<file path="config.mk">
export PLATFORM = asap7
export DESIGN_NAME = csr_ctrl_flat
export DESIGN_NICKNAME = d
export VERILOG_FILES = /design/src/rtl/csr_ctrl_if.sv /design/src/rtl/csr_ctrl.sv /design/src/flat_wrapper.sv
export SDC_FILE = /design/constraint.sdc
export NUM_CORES = 1
export LEC_CHECK = 0
export BUFFER_PORTS_ARGS = -buffer_cell BUFx2_ASAP7_75t_R
export CAP_MARGIN = 0
export CORE_AREA = 1 1 17.7 17.9
export CORNER = TC
export DETAILED_ROUTE_END_ITERATION = 16
export DIE_AREA = 0 0 18.7 18.9
export PLACE_DENSITY_LB_ADDON = 0.1
export SLEW_MARGIN = 20
export SYNTH_ARGS = -nofsm -noshare
export SYNTH_HDL_FRONTEND = slang
export SYNTH_SLANG_ARGS = --single-unit
</file>
<file path="constraint.sdc">
# times in ps, capacitances in fF
create_clock -name clk_i -period 685 [get_ports clk_i]
set_clock_uncertainty 10 [all_clocks]
set_input_delay 68.5 -clock clk_i [delete_from_list [all_inputs] [get_ports clk_i]]
set_output_delay 68.5 -clock clk_i [all_outputs]
set_load 1 [all_outputs]
</file>
<file path="src/rtl/csr_ctrl_if.sv">
// csr_ctrl_if -- request/response bundle between a core pipeline and csr_ctrl.
//   slave  : the CSR controller side (takes requests and retire pulses,
//            returns ready and the response).
//   master : the requesting side.
// Signals:
//   req_valid_i/req_ready_o    request handshake
//   req_addr_i                 12-bit CSR address
//   req_control_i              operation: PASS / SET / CLEAR (2'b11 acts as PASS)
//   req_op_a_i                 source operand (rs1 value or zimm)
//   req_wr_en_i                0 = read-only access
//   retire_i                   one-cycle pulse per retired instruction
//   resp_valid_o               one-cycle pulse that completes an access
//   resp_rdata_o               CSR value before any update (0 when illegal)
//   resp_illegal_o             access was illegal (qualified by resp_valid_o)
interface csr_ctrl_if #(
    parameter int WIDTH = 32
);
    logic             req_valid_i;
    logic             req_ready_o;
    logic [11:0]      req_addr_i;
    logic [1:0]       req_control_i;
    logic [WIDTH-1:0] req_op_a_i;
    logic             req_wr_en_i;
    logic             retire_i;
    logic             resp_valid_o;
    logic [WIDTH-1:0] resp_rdata_o;
    logic             resp_illegal_o;

    modport slave (
        input  req_valid_i, req_addr_i, req_control_i, req_op_a_i, req_wr_en_i, retire_i,
        output req_ready_o, resp_valid_o, resp_rdata_o, resp_illegal_o
    );

    modport master (
        output req_valid_i, req_addr_i, req_control_i, req_op_a_i, req_wr_en_i, retire_i,
        input  req_ready_o, resp_valid_o, resp_rdata_o, resp_illegal_o
    );
endinterface

</file>
<file path="src/rtl/csr_ctrl.sv">
// csr_ctrl -- machine-mode CSR file with a 3-state access FSM.
// Implements mscratch (0x340), mstatus (0x300, bits 3 and 7 only),
// mcycle (0xB00), minstret (0xB02) and read-only mhartid (0xF14).
// Each access takes IDLE (accept) -> READ (sample old value, decode)
// -> WRITE (respond, commit), i.e. one access every 3 cycles.
// Ports:
//   clk_i    rising-edge clock
//   reset_i  asynchronous active-high reset
//   bus      csr_ctrl_if slave modport (request, retire, response)
module csr_ctrl #(
    parameter int WIDTH   = 32,
    parameter int HART_ID = 0
) (
    input  logic         clk_i,
    input  logic         reset_i,
    csr_ctrl_if.slave    bus
);
    localparam logic [1:0] CSR_SET   = 2'b01;
    localparam logic [1:0] CSR_CLEAR = 2'b10;
    // 2'b00 is PASS; 2'b11 falls through to PASS as well.

    localparam logic [11:0] A_MSTATUS  = 12'h300;
    localparam logic [11:0] A_MSCRATCH = 12'h340;
    localparam logic [11:0] A_MCYCLE   = 12'hB00;
    localparam logic [11:0] A_MINSTRET = 12'hB02;
    localparam logic [11:0] A_MHARTID  = 12'hF14;

    localparam logic [WIDTH-1:0] MSTATUS_MASK = WIDTH'(8'h88);

    typedef enum logic [1:0] {IDLE, READ, WRITE} state_t;

    typedef struct packed {
        logic [11:0]      addr;
        logic [1:0]       control;
        logic [WIDTH-1:0] op_a;
        logic             wr_en;
    } req_t;

    state_t           state, state_nxt;
    req_t             req_q;
    logic [WIDTH-1:0] old_q;
    logic             illegal_q;

    logic [WIDTH-1:0] mscratch, mstatus, mcycle, minstret;

    logic [WIDTH-1:0] csr_rdata;
    logic             csr_hit;
    logic             legal;
    logic [WIDTH-1:0] new_val;
    logic             commit;

    // Read mux and legality, driven from the latched request so nothing on
    // the bus after acceptance can disturb the access in flight.
    always_comb begin
        csr_rdata = '0;
        csr_hit   = 1'b1;
        case (req_q.addr)
            A_MSCRATCH: csr_rdata = mscratch;
            A_MSTATUS:  csr_rdata = mstatus;
            A_MCYCLE:   csr_rdata = mcycle;
            A_MINSTRET: csr_rdata = minstret;
            A_MHARTID:  csr_rdata = WIDTH'(HART_ID);
            default:    csr_hit   = 1'b0;
        endcase
        legal = csr_hit && !(req_q.wr_en && req_q.addr == A_MHARTID);
    end

    always_comb begin
        case (req_q.control)
            CSR_SET:   new_val = old_q | req_q.op_a;
            CSR_CLEAR: new_val = old_q & ~req_q.op_a;
            default:   new_val = req_q.op_a;
        endcase
    end

    assign commit = (state == WRITE) && !illegal_q && req_q.wr_en;

    // FSM state register plus per-access holding registers.
    always_ff @(posedge clk_i or posedge reset_i) begin
        if (reset_i) begin
            state     <= IDLE;
            req_q     <= '0;
            old_q     <= '0;
            illegal_q <= 1'b0;
        end else begin
            state <= state_nxt;
            if (state == IDLE && bus.req_valid_i) begin
                req_q.addr    <= bus.req_addr_i;
                req_q.control <= bus.req_control_i;
                req_q.op_a    <= bus.req_op_a_i;
                req_q.wr_en   <= bus.req_wr_en_i;
            end
            if (state == READ) begin
                // Counters are snapshotted here, so the response shows the
                // READ-cycle value even though they keep moving in WRITE.
                old_q     <= csr_rdata;
                illegal_q <= !legal;
            end
        end
    end

    always_comb begin
        state_nxt = state;
        case (state)
            IDLE:    if (bus.req_valid_i) state_nxt = READ;
            READ:    state_nxt = WRITE;
            WRITE:   state_nxt = IDLE;
            default: state_nxt = IDLE;
        endcase
    end

    // CSR storage. A committed write beats the counter increment / retire.
    always_ff @(posedge clk_i or posedge reset_i) begin
        if (reset_i) begin
            mscratch <= '0;
            mstatus  <= '0;
            mcycle   <= '0;
            minstret <= '0;
        end else begin
            if (commit && req_q.addr == A_MSCRATCH) mscratch <= new_val;
            if (commit && req_q.addr == A_MSTATUS)  mstatus  <= new_val & MSTATUS_MASK;

            if (commit && req_q.addr == A_MCYCLE) mcycle <= new_val;
            else                                  mcycle <= mcycle + WIDTH'(1);

            if (commit && req_q.addr == A_MINSTRET) minstret <= new_val;
            else if (bus.retire_i)                  minstret <= minstret + WIDTH'(1);
        end
    end

    assign bus.req_ready_o    = (state == IDLE);
    assign bus.resp_valid_o   = (state == WRITE);
    assign bus.resp_rdata_o   = (state == WRITE && !illegal_q) ? old_q : '0;
    assign bus.resp_illegal_o = (state == WRITE) && illegal_q;
endmodule

</file>
<file path="src/flat_wrapper.sv">
// flat-port wrapper written by rule: the top's interface ports become plain ports
module csr_ctrl_flat 
#(
    parameter int WIDTH   = 32,
    parameter int HART_ID = 0
)
  (clk_i, reset_i, bus_req_valid_i, bus_req_addr_i, bus_req_control_i, bus_req_op_a_i, bus_req_wr_en_i, bus_retire_i, bus_req_ready_o, bus_resp_valid_o, bus_resp_rdata_o, bus_resp_illegal_o);
  csr_ctrl_if #(.WIDTH(WIDTH)) bus_i ();
  input  logic clk_i;
  input  logic reset_i;
  input wire logic [$bits(bus_i.req_valid_i)-1:0] bus_req_valid_i;
  input wire logic [$bits(bus_i.req_addr_i)-1:0] bus_req_addr_i;
  input wire logic [$bits(bus_i.req_control_i)-1:0] bus_req_control_i;
  input wire logic [$bits(bus_i.req_op_a_i)-1:0] bus_req_op_a_i;
  input wire logic [$bits(bus_i.req_wr_en_i)-1:0] bus_req_wr_en_i;
  input wire logic [$bits(bus_i.retire_i)-1:0] bus_retire_i;
  output wire logic [$bits(bus_i.req_ready_o)-1:0] bus_req_ready_o;
  output wire logic [$bits(bus_i.resp_valid_o)-1:0] bus_resp_valid_o;
  output wire logic [$bits(bus_i.resp_rdata_o)-1:0] bus_resp_rdata_o;
  output wire logic [$bits(bus_i.resp_illegal_o)-1:0] bus_resp_illegal_o;
  assign bus_i.req_valid_i = bus_req_valid_i;
  assign bus_i.req_addr_i = bus_req_addr_i;
  assign bus_i.req_control_i = bus_req_control_i;
  assign bus_i.req_op_a_i = bus_req_op_a_i;
  assign bus_i.req_wr_en_i = bus_req_wr_en_i;
  assign bus_i.retire_i = bus_retire_i;
  assign bus_req_ready_o = bus_i.req_ready_o;
  assign bus_resp_valid_o = bus_i.resp_valid_o;
  assign bus_resp_rdata_o = bus_i.resp_rdata_o;
  assign bus_resp_illegal_o = bus_i.resp_illegal_o;
  csr_ctrl #(.WIDTH(WIDTH), .HART_ID(HART_ID)) u_core (.clk_i(clk_i), .reset_i(reset_i), .bus(bus_i));
endmodule
</file>
* Yosys cells after proc, flatten, opt, wreduce, memory -nomap -nowiden *
Index checks and enable logic that the tools add are counted.

word-level totals
  memories kept = 0
  bits in writable memories = 0
  bits in registers = 180
  memory bits (read-only) = 0
  input port bits = 51
  bits in latches = 0
  word-level logic and storage cells = 51

operators by class
  order comparisons = 0
  mux-type cells = 9
  add/sub/neg operators = 2
  divide/modulo/power cells = 0
  bitwise gates (word level) = 3
  equality and inequality tests = 10
  shift operators = 0
  reduce and logical (&&, ||, !) cells = 16
  multiply operators = 0

operators by type and width
  operator               number
  $mux 32                4
  $pmux 32 s4            1
  $add 32x1->32 const B  2
  $pmux 32 s2            1
  $eq 12x12->1 const B   3
  $and 32x32->32         1
  $not 32->32            1
  $or 32x32->32          1
  $eq 12x10->1 const B   2
  $logic_and 1x1->1      10
  $reduce_or 5->1        1
  $eq 2x1->1 const B     2
  $eq 2x2->1 const B     2
  $pmux 2 s2             1
  $logic_not 1->1        3
  $logic_not 2->1        1
  $mux 2                 1
  $ne 2x2->1 const B     1
  $reduce_bool 2->1      1
  $mux 1                 1

* Depth between registers and ports, before layout *
Gate-level depths: netlist of the first run.

  depth after elaboration = 5
  depth in mapped cells = 7
  gate-level depth less buffers = 5

* Worst setup path before layout of the first run *
No wires, ideal clock.

  path type = reg2reg
  start = reg u_core.mcycle[0]
  end = reg u_core.mcycle[19]
  period minus slack after synthesis = 329.8 ps
  path buffers = 2
  required time = 655.9 ps
  path slack = 355.2 ps
  arrival = 300.7 ps
  stages on the path, launching flop included = 8
  cell sequence = DFFASRHQNx1 -> OR4x1 -> BUFx3 -> OR3x2 -> BUFx3 -> OR3x1 -> XOR2x2 -> AO21x1

on the way
  longest elaborated chain between the ends = 2

RTL lines
  element                   line             source
  start: declaration        csr_ctrl.sv:44   logic [WIDTH-1:0] mscratch, mstatus, mcycle, minstret;
  start signal: assignment  csr_ctrl.sv:123  if (commit && req_q.addr == A_MCYCLE) mcycle <= new_val;
  start signal: assignment  csr_ctrl.sv:124  else mcycle <= mcycle + WIDTH'(1);
  $add 32x1->32             csr_ctrl.sv:124
  $mux 32                   csr_ctrl.sv:123

No other way between the ends.
A chain may end at the register's enable or synchronous reset.

* Worst setup path after layout of the first run *
  start = reg u_core.req_q[39] in the netlist's numbering
  end = reg u_core.mscratch[10]

on the way
  longest elaborated chain between the ends = 2

RTL lines
  element                 line             source
  start: declaration      csr_ctrl.sv:40   req_t req_q;
  $eq 12x10->1            csr_ctrl.sv:120  if (commit && req_q.addr == A_MSCRATCH) mscratch <= new_val;
  $logic_and 1x1->1       csr_ctrl.sv:120
  end signal: assignment  csr_ctrl.sv:120
  end: declaration        csr_ctrl.sv:44

No other way between the ends.

==> results.txt, run 1 <==
M3 routed WL -> 1610 um
core area -> 278 um^2
PD cells -> 5290 mW/mm^2
Core Rows -> 62
commonest non-fill, non-tap cells in the layout -> DFFASRHQNx1 (180), TIEHIx1 (180), BUFx2 (135)
Remaining Overflow, GRT -> 0
Cell Area, Synth -> 150 um^2
top area cells in the synthesized netlist -> DFFASRHQNx1 (45%), OA21x2 (8.5%), NAND2x1 (4.7%), XOR2x2 (4.3%), AO21x1 (4.1%)
sequential area share after synthesis -> 45.4%
drt pass-1 iters -> 4
detailed-route DRC error count -> 0
outcome -> completed
Clock Root Buffer -> BUFx4
DR WL M4 -> 429 um
Avg Cell Area, Syn -> 0.155 um^2
IO Port Bufs -> 85
WL M2 -> 1320 um
RSZ-0062 raised after global routing -> false
Final Hold Viols -> 0
fin nets -> 1308
DRT iter0 DRCs -> 259
Clock Path Buffers -> 2
biggest area consumer among synthesized cells -> DFFASRHQNx1
CTS tree -> built
via count -> 10993
Mapped Cells -> 971
gr usage total -> 11.7%
Synth Register Bits -> 180
final setup vio count -> 0
DRT Wirelength -> 3430 um
Worst setup EP type -> register
Worst Setup Path Type -> reg -> reg
vias in the first global route -> 9485
leakage -> 128 nW
VDD IR max -> 2430 uV
RePlAce Congestion -> 0.588
I/O pins -> 86
r2r worst-path depth -> 8
share of cells above drive strength 1 -> 37.7%
hold depth -> 3
Netlist cell types -> 31
Sink Count -> 180
max-cap viol count -> 0
area grow syn2layout -> 16.5%
reg-to-reg critical path startpoint -> u_core.req_q[39]
warnings from Yosys -> 1
fin. max-slew vios -> 0
die area -> 353 um^2
pin count of the biggest net entering global routing -> 181
period utilization -> 66.1%
type of the worst min-delay path -> in -> reg
DRT antenna net count -> 0
clock latency on the worst-skew pair -> 89 ps
Post-CTS Setup Inserts -> 0
worst setup path endpoint -> u_core.mscratch[10]
Inserted Diodes -> 0
CTS clock-pin slew for the worst setup and hold paths -> 21 ps
actual slew at the worst max-slew pin -> 239 ps
H-tree depth -> 4
origin of the worst setup path -> u_core.req_q[39]
initial core utilization -> 54.0%
critical path launch point type -> register
fmax -> 2.21 GHz
FF-to-FF setup slack -> 232 ps
worst path required time -> 742 ps
Via density -> 7.89
Die Wd -> 18.7 um
Data arrival, critical path -> 510 ps
Chip Height -> 18.9 um
FF-to-FF End -> u_core.mscratch[10]
Yosys top cell area share -> 45.4%
per-cell routed wire length -> 2.46 um
placed inst area -> 164 um^2
top fanout value on the critical path -> 32
total CTS buffers -> 17
DP HPWL -> 2280 um
design area -> 175 um^2
global-route wire length before repair -> 5190 um
setup TNS -> 0 ps
fin util -> 62.9%
Final min period -> 453 ps
normalized max-slew margin -> 25.3%
[how the worst min path moves through the flow]
stage / endpoint / slack, ps / from
floorplan: u_core.mscratch[23] / 46 / u_core.mscratch[23]
global placement: u_core.mscratch[31] / 48 / u_core.mscratch[31]
detailed placement: u_core.mscratch[31] / 48 / u_core.mscratch[31]
CTS: u_core.req_q[17] / 7 / bus_req_op_a_i[16]
global route: u_core.req_q[9] / 4 / bus_req_op_a_i[8]
finish: u_core.req_q[17] / 7 / bus_req_op_a_i[16]
[cells by family (layout without fill, tap and decap cells)]
group | count (synthesis) | in the layout | synth area share, %
xor gates and xnor gates | 65 | 65 | 6.93
buffers and inverters | 88 | 208 | 3.88
DFF | 180 | 180 | 45.4
other | 1 | 180 | 0.0291
and+or+nand+nor | 309 | 309 | 18.9
AOI/OAI and AO/OA | 328 | 328 | 24.9
[registers in the layout, indices dropped and copies added (netlist names)]
register / cells
u_core.req_q: 47
u_core.minstret: 32
u_core.mscratch: 32
u_core.mcycle: 32
u_core.illegal_q: 1
u_core.state: 2
u_core.old_q: 32
u_core.mstatus: 2
[per-layer routing]
layer  track usage, %  vias to the layer above  part of all wire [%]
M5               2.35                        0                   1.8
M3               21.8                      773                    47
M6                  0                        0                     0
M2               30.7                     6299                    39
M1                  -                     3851                     -
M4               3.17                       70                    13
M7                  0                        -                     0
[where the power goes]
part | leakage, nW | internal, mW | switching (mW)
clock network | 7.23 | 0.129 | 0.128
logic | 92.0 | 0.155 | 0.146
registers | 29.2 | 0.298 | 0.0711
[layout make-up]
class | instances | area [um^2]
Fill cell | 1467 | 103
Multi-Input combinational cell | 702 | 76.3
Sequential cell | 180 | 68.2
Timing Repair Buffer | 152 | 12.4
Tie cell | 180 | 7.87
Clock buffer | 21 | 3.99
Tap cell | 124 | 3.62
Clock inverter | 11 | 1.72
Inverter | 24 | 1.11
[worst max-delay path, cell delays in order (launching register included)]
cell         delay [ps]
DFFASRHQNx1          74
AND5x1               57
AND4x1               71
NAND3x1              40
BUFx6f               38
BUFx6f               26
BUFx3                51
NAND2x1              25
OA21x2               24
[synth_stat cells]
cell         instances
DFFASRHQNx1        180
OA21x2             125
NAND2x1             81
AO21x1              71
BUFx2               60
NOR2x1              51
AND2x2              46
OAI21x1             43
XOR2x2              40
OR3x1               37
OR4x1               30
XNOR2x2             25
AOI21x1             24
INVx1               24
AND3x1              18
AOI22x1             17
OA22x2              17
OA222x2             15
AND4x1              14
OR5x1               14
AO31x2              10
OR2x2               10
AND5x1               4
OA211x2              4
BUFx3                3
AO22x1               2
NOR3x1               2
BUFx6f               1
NAND3x1              1
OR3x2                1
TIEHIx1              1
[metrics by stage]
| step | total power [mW] | std cells | worst slack (ps) | hold WS [ps] |
|---|---|---|---|---|
| floorplan | 0.615 | 1150 | 115 | 45.9 |
| global placement | 0.664 | 1307 | 237 | 48.0 |
| detailed placement | 0.666 | 1307 | 229 | 48.5 |
| CTS | 0.922 | 1386 | 223 | 6.99 |
| global route | 0.951 | 1394 | 223 | 3.55 |
| finish | 0.926 | 1394 | 232 | 7.10 |
[timing repair]
item / 4_1_cts / 5_1_grt
hold endpoints to repair: 47 / 10
hold buffers: 47 / 2
resized for setup: 0 / 0
Note: power is estimated with default switching activity, not from simulation.
==> inputs of run 2 (changes only) <==
==> constraint.sdc (replaced) <==
# times in ps, capacitances in fF
create_clock -name clk_i -period 370 [get_ports clk_i]
set_clock_uncertainty 10 [all_clocks]
set_input_delay 37 -clock clk_i [delete_from_list [all_inputs] [get_ports clk_i]]
set_output_delay 37 -clock clk_i [all_outputs]
set_load 1 [all_outputs]
==> run 2 against run 1 <==
  * Sequential share of layout area shrank 1.5 points
  * Flip-flop and latch count did not move
  * Clock power up 70%
  * Total power grew 88%
  * Sequential power is 83% higher
  * Setup slack worse by 220 ps
  * Design area up 4.1%
  * Critical path type is now reg -> out
  * Register-to-register slack lost 210 ps
  * Highest routed layer unchanged
  * Global-route usage increased by 0.89 points
==> results.txt, run 2 (same netlist as run 1, synthesis figures left out) <==
Core Rows -> 62
M3 routed WL -> 1700 um
fillcell total -> 1415
IO Port Bufs -> 85
type of the worst min-delay path -> in -> reg
reg-to-reg critical path startpoint -> u_core.req_q[39]
setup TNS -> 0 ps
DR WL M4 -> 512 um
Inserted Diodes -> 0
total CTS buffers -> 17
CTS tree -> built
Worst Hold End -> u_core.req_q[46]
I/O pins -> 86
Sink Count -> 180
WL M2 -> 1360 um
FF-to-FF setup slack -> 21 ps
period utilization -> 96.5%
Clock Path Buffers -> 2
CTS clock-pin slew for the worst setup and hold paths -> 17 ps
clock share of power -> 25.0%
RePlAce Congestion -> 0.581
Hold WS -> 5.22 ps
Via density -> 7.69
Data arrival, critical path -> 310 ps
fin cells -> 1506
DP HPWL -> 2390 um
Final Total Pwr -> 1.74 mW
worst path required time -> 323 ps
commonest non-fill, non-tap cells in the layout -> BUFx2 (233), DFFASRHQNx1 (180), TIEHIx1 (180)
DRT Wirelength -> 3650 um
Final min period -> 357 ps
r2r worst-path depth -> 6
area grow syn2layout -> 21.3%
leakage -> 138 nW
sequential share of power -> 38.7%
die area -> 353 um^2
fmax -> 2.80 GHz
PD cells -> 9560 mW/mm^2
share of cells above drive strength 1 -> 42.8%
Worst setup EP type -> output port
Largest register FFs -> 47
placed inst area -> 167 um^2
fin. max-slew vios -> 0
DRT iter0 DRCs -> 252
hold depth -> 4
DRT antenna net count -> 0
critical path launch point type -> register
normalized max-slew margin -> 37.3%
max-cap viol count -> 0
RSZ-0062 raised after global routing -> false
Chip Height -> 18.9 um
fin nets -> 1424
Comb pwr share -> 36.2%
drt pass-1 iters -> 4
FF-to-FF End -> u_core.minstret[1]
via count -> 11582
cell-internal power -> 1.12 mW
vias in the first global route -> 10006
detailed-route DRC error count -> 0
VDD IR max -> 5190 uV
global-route wire length before repair -> 5570 um
H-tree depth -> 4
Final Hold Viols -> 0
Setup WS pre-CTS -> 35.4 ps
min-delay src -> bus_req_valid_i
outcome -> completed
Biggest register -> u_core.req_q
gr usage total -> 12.6%
per-cell routed wire length -> 2.42 um
Sw Share -> 35.8%
design area -> 182 um^2
Clock Root Buffer -> BUFx4
final setup margin -> 12.9 ps
final setup vio count -> 0
Remaining Overflow, GRT -> 0
core area -> 278 um^2
top fanout value on the critical path -> 18
commonest non-fill, non-tap cell in the layout -> BUFx2
Worst Setup Path Type -> reg -> out
P_sw -> 625 uW
Die Wd -> 18.7 um
pin count of the biggest net entering global routing -> 90
dpl cells -> 1333
initial core utilization -> 54.0%
fin util -> 65.5%
clock latency on the worst-skew pair -> 87 ps
actual slew at the worst max-slew pin -> 201 ps
## run 2: repair_timing
action | 4_1_cts | 5_1_grt
resized for setup | 0 | 3
setup buffers | 0 | 1
endpoints found under the hold margin | 86 | 0
setup endpoints to repair | 0 | 16
hold buffers | 144 | 0
## run 2: power groups by stage
stage	registers [mW]	logic, mW	clock network (mW)
6_report	0.676	0.632	0.436
5_1_grt	0.682	0.659	0.456
4_1_cts	0.674	0.625	0.439
3_5_place_dp	0.682	0.570	0
3_3_place_gp	0.683	0.565	0
2_1_floorplan	0.667	0.469	0
## run 2: cell type report
| cell class | instances | area, um^2 | share of cell area, % |
|---|---|---|---|
| multi-input cells | 702 | 76.3 | 41.8 |
| flip-flops and latches | 180 | 68.2 | 37.4 |
| repair buffers | 268 | 20.8 | 11.4 |
| tie cells | 180 | 7.87 | 4.31 |
| clock buffers | 24 | 4.21 | 2.31 |
| well taps | 124 | 3.62 | 1.98 |
| inverters | 24 | 1.12 | 0.615 |
| clock inverters | 4 | 0.306 | 0.168 |
## run 2: critical path: stages, from the launching register on
cell	delay, ps
DFFASRHQNx1	68
INVx1	17
OR3x1	40
BUFx5	41
NOR2x1	19
BUFx2	24
## run 2: how the worst max path moves through the flow
stage	cells past startpoint	from	end	slack (ps)
after floorplan	7	u_core.mcycle[0]	u_core.mcycle[19]	40
after global placement	5	u_core.mcycle[13]	u_core.mcycle[26]	37
after detailed placement	5	u_core.mcycle[13]	u_core.mcycle[26]	35
after CTS	5	u_core.state[0]	bus_resp_rdata_o[10]	4
after global routing	5	u_core.illegal_q	bus_resp_rdata_o[11]	3
final	5	u_core.illegal_q	bus_resp_rdata_o[10]	13
## run 2: routing by layer
metal / global-route usage (%) / up-vias / part of all wire [%]
M2: 32.6 / 6550 / 37
M7: 0 / - / 0
M6: 0 / 0 / 0
M3: 23.1 / 871 / 47
M1: - / 4079 / -
M4: 4.15 / 82 / 14
M5: 2.74 / 0 / 2.1
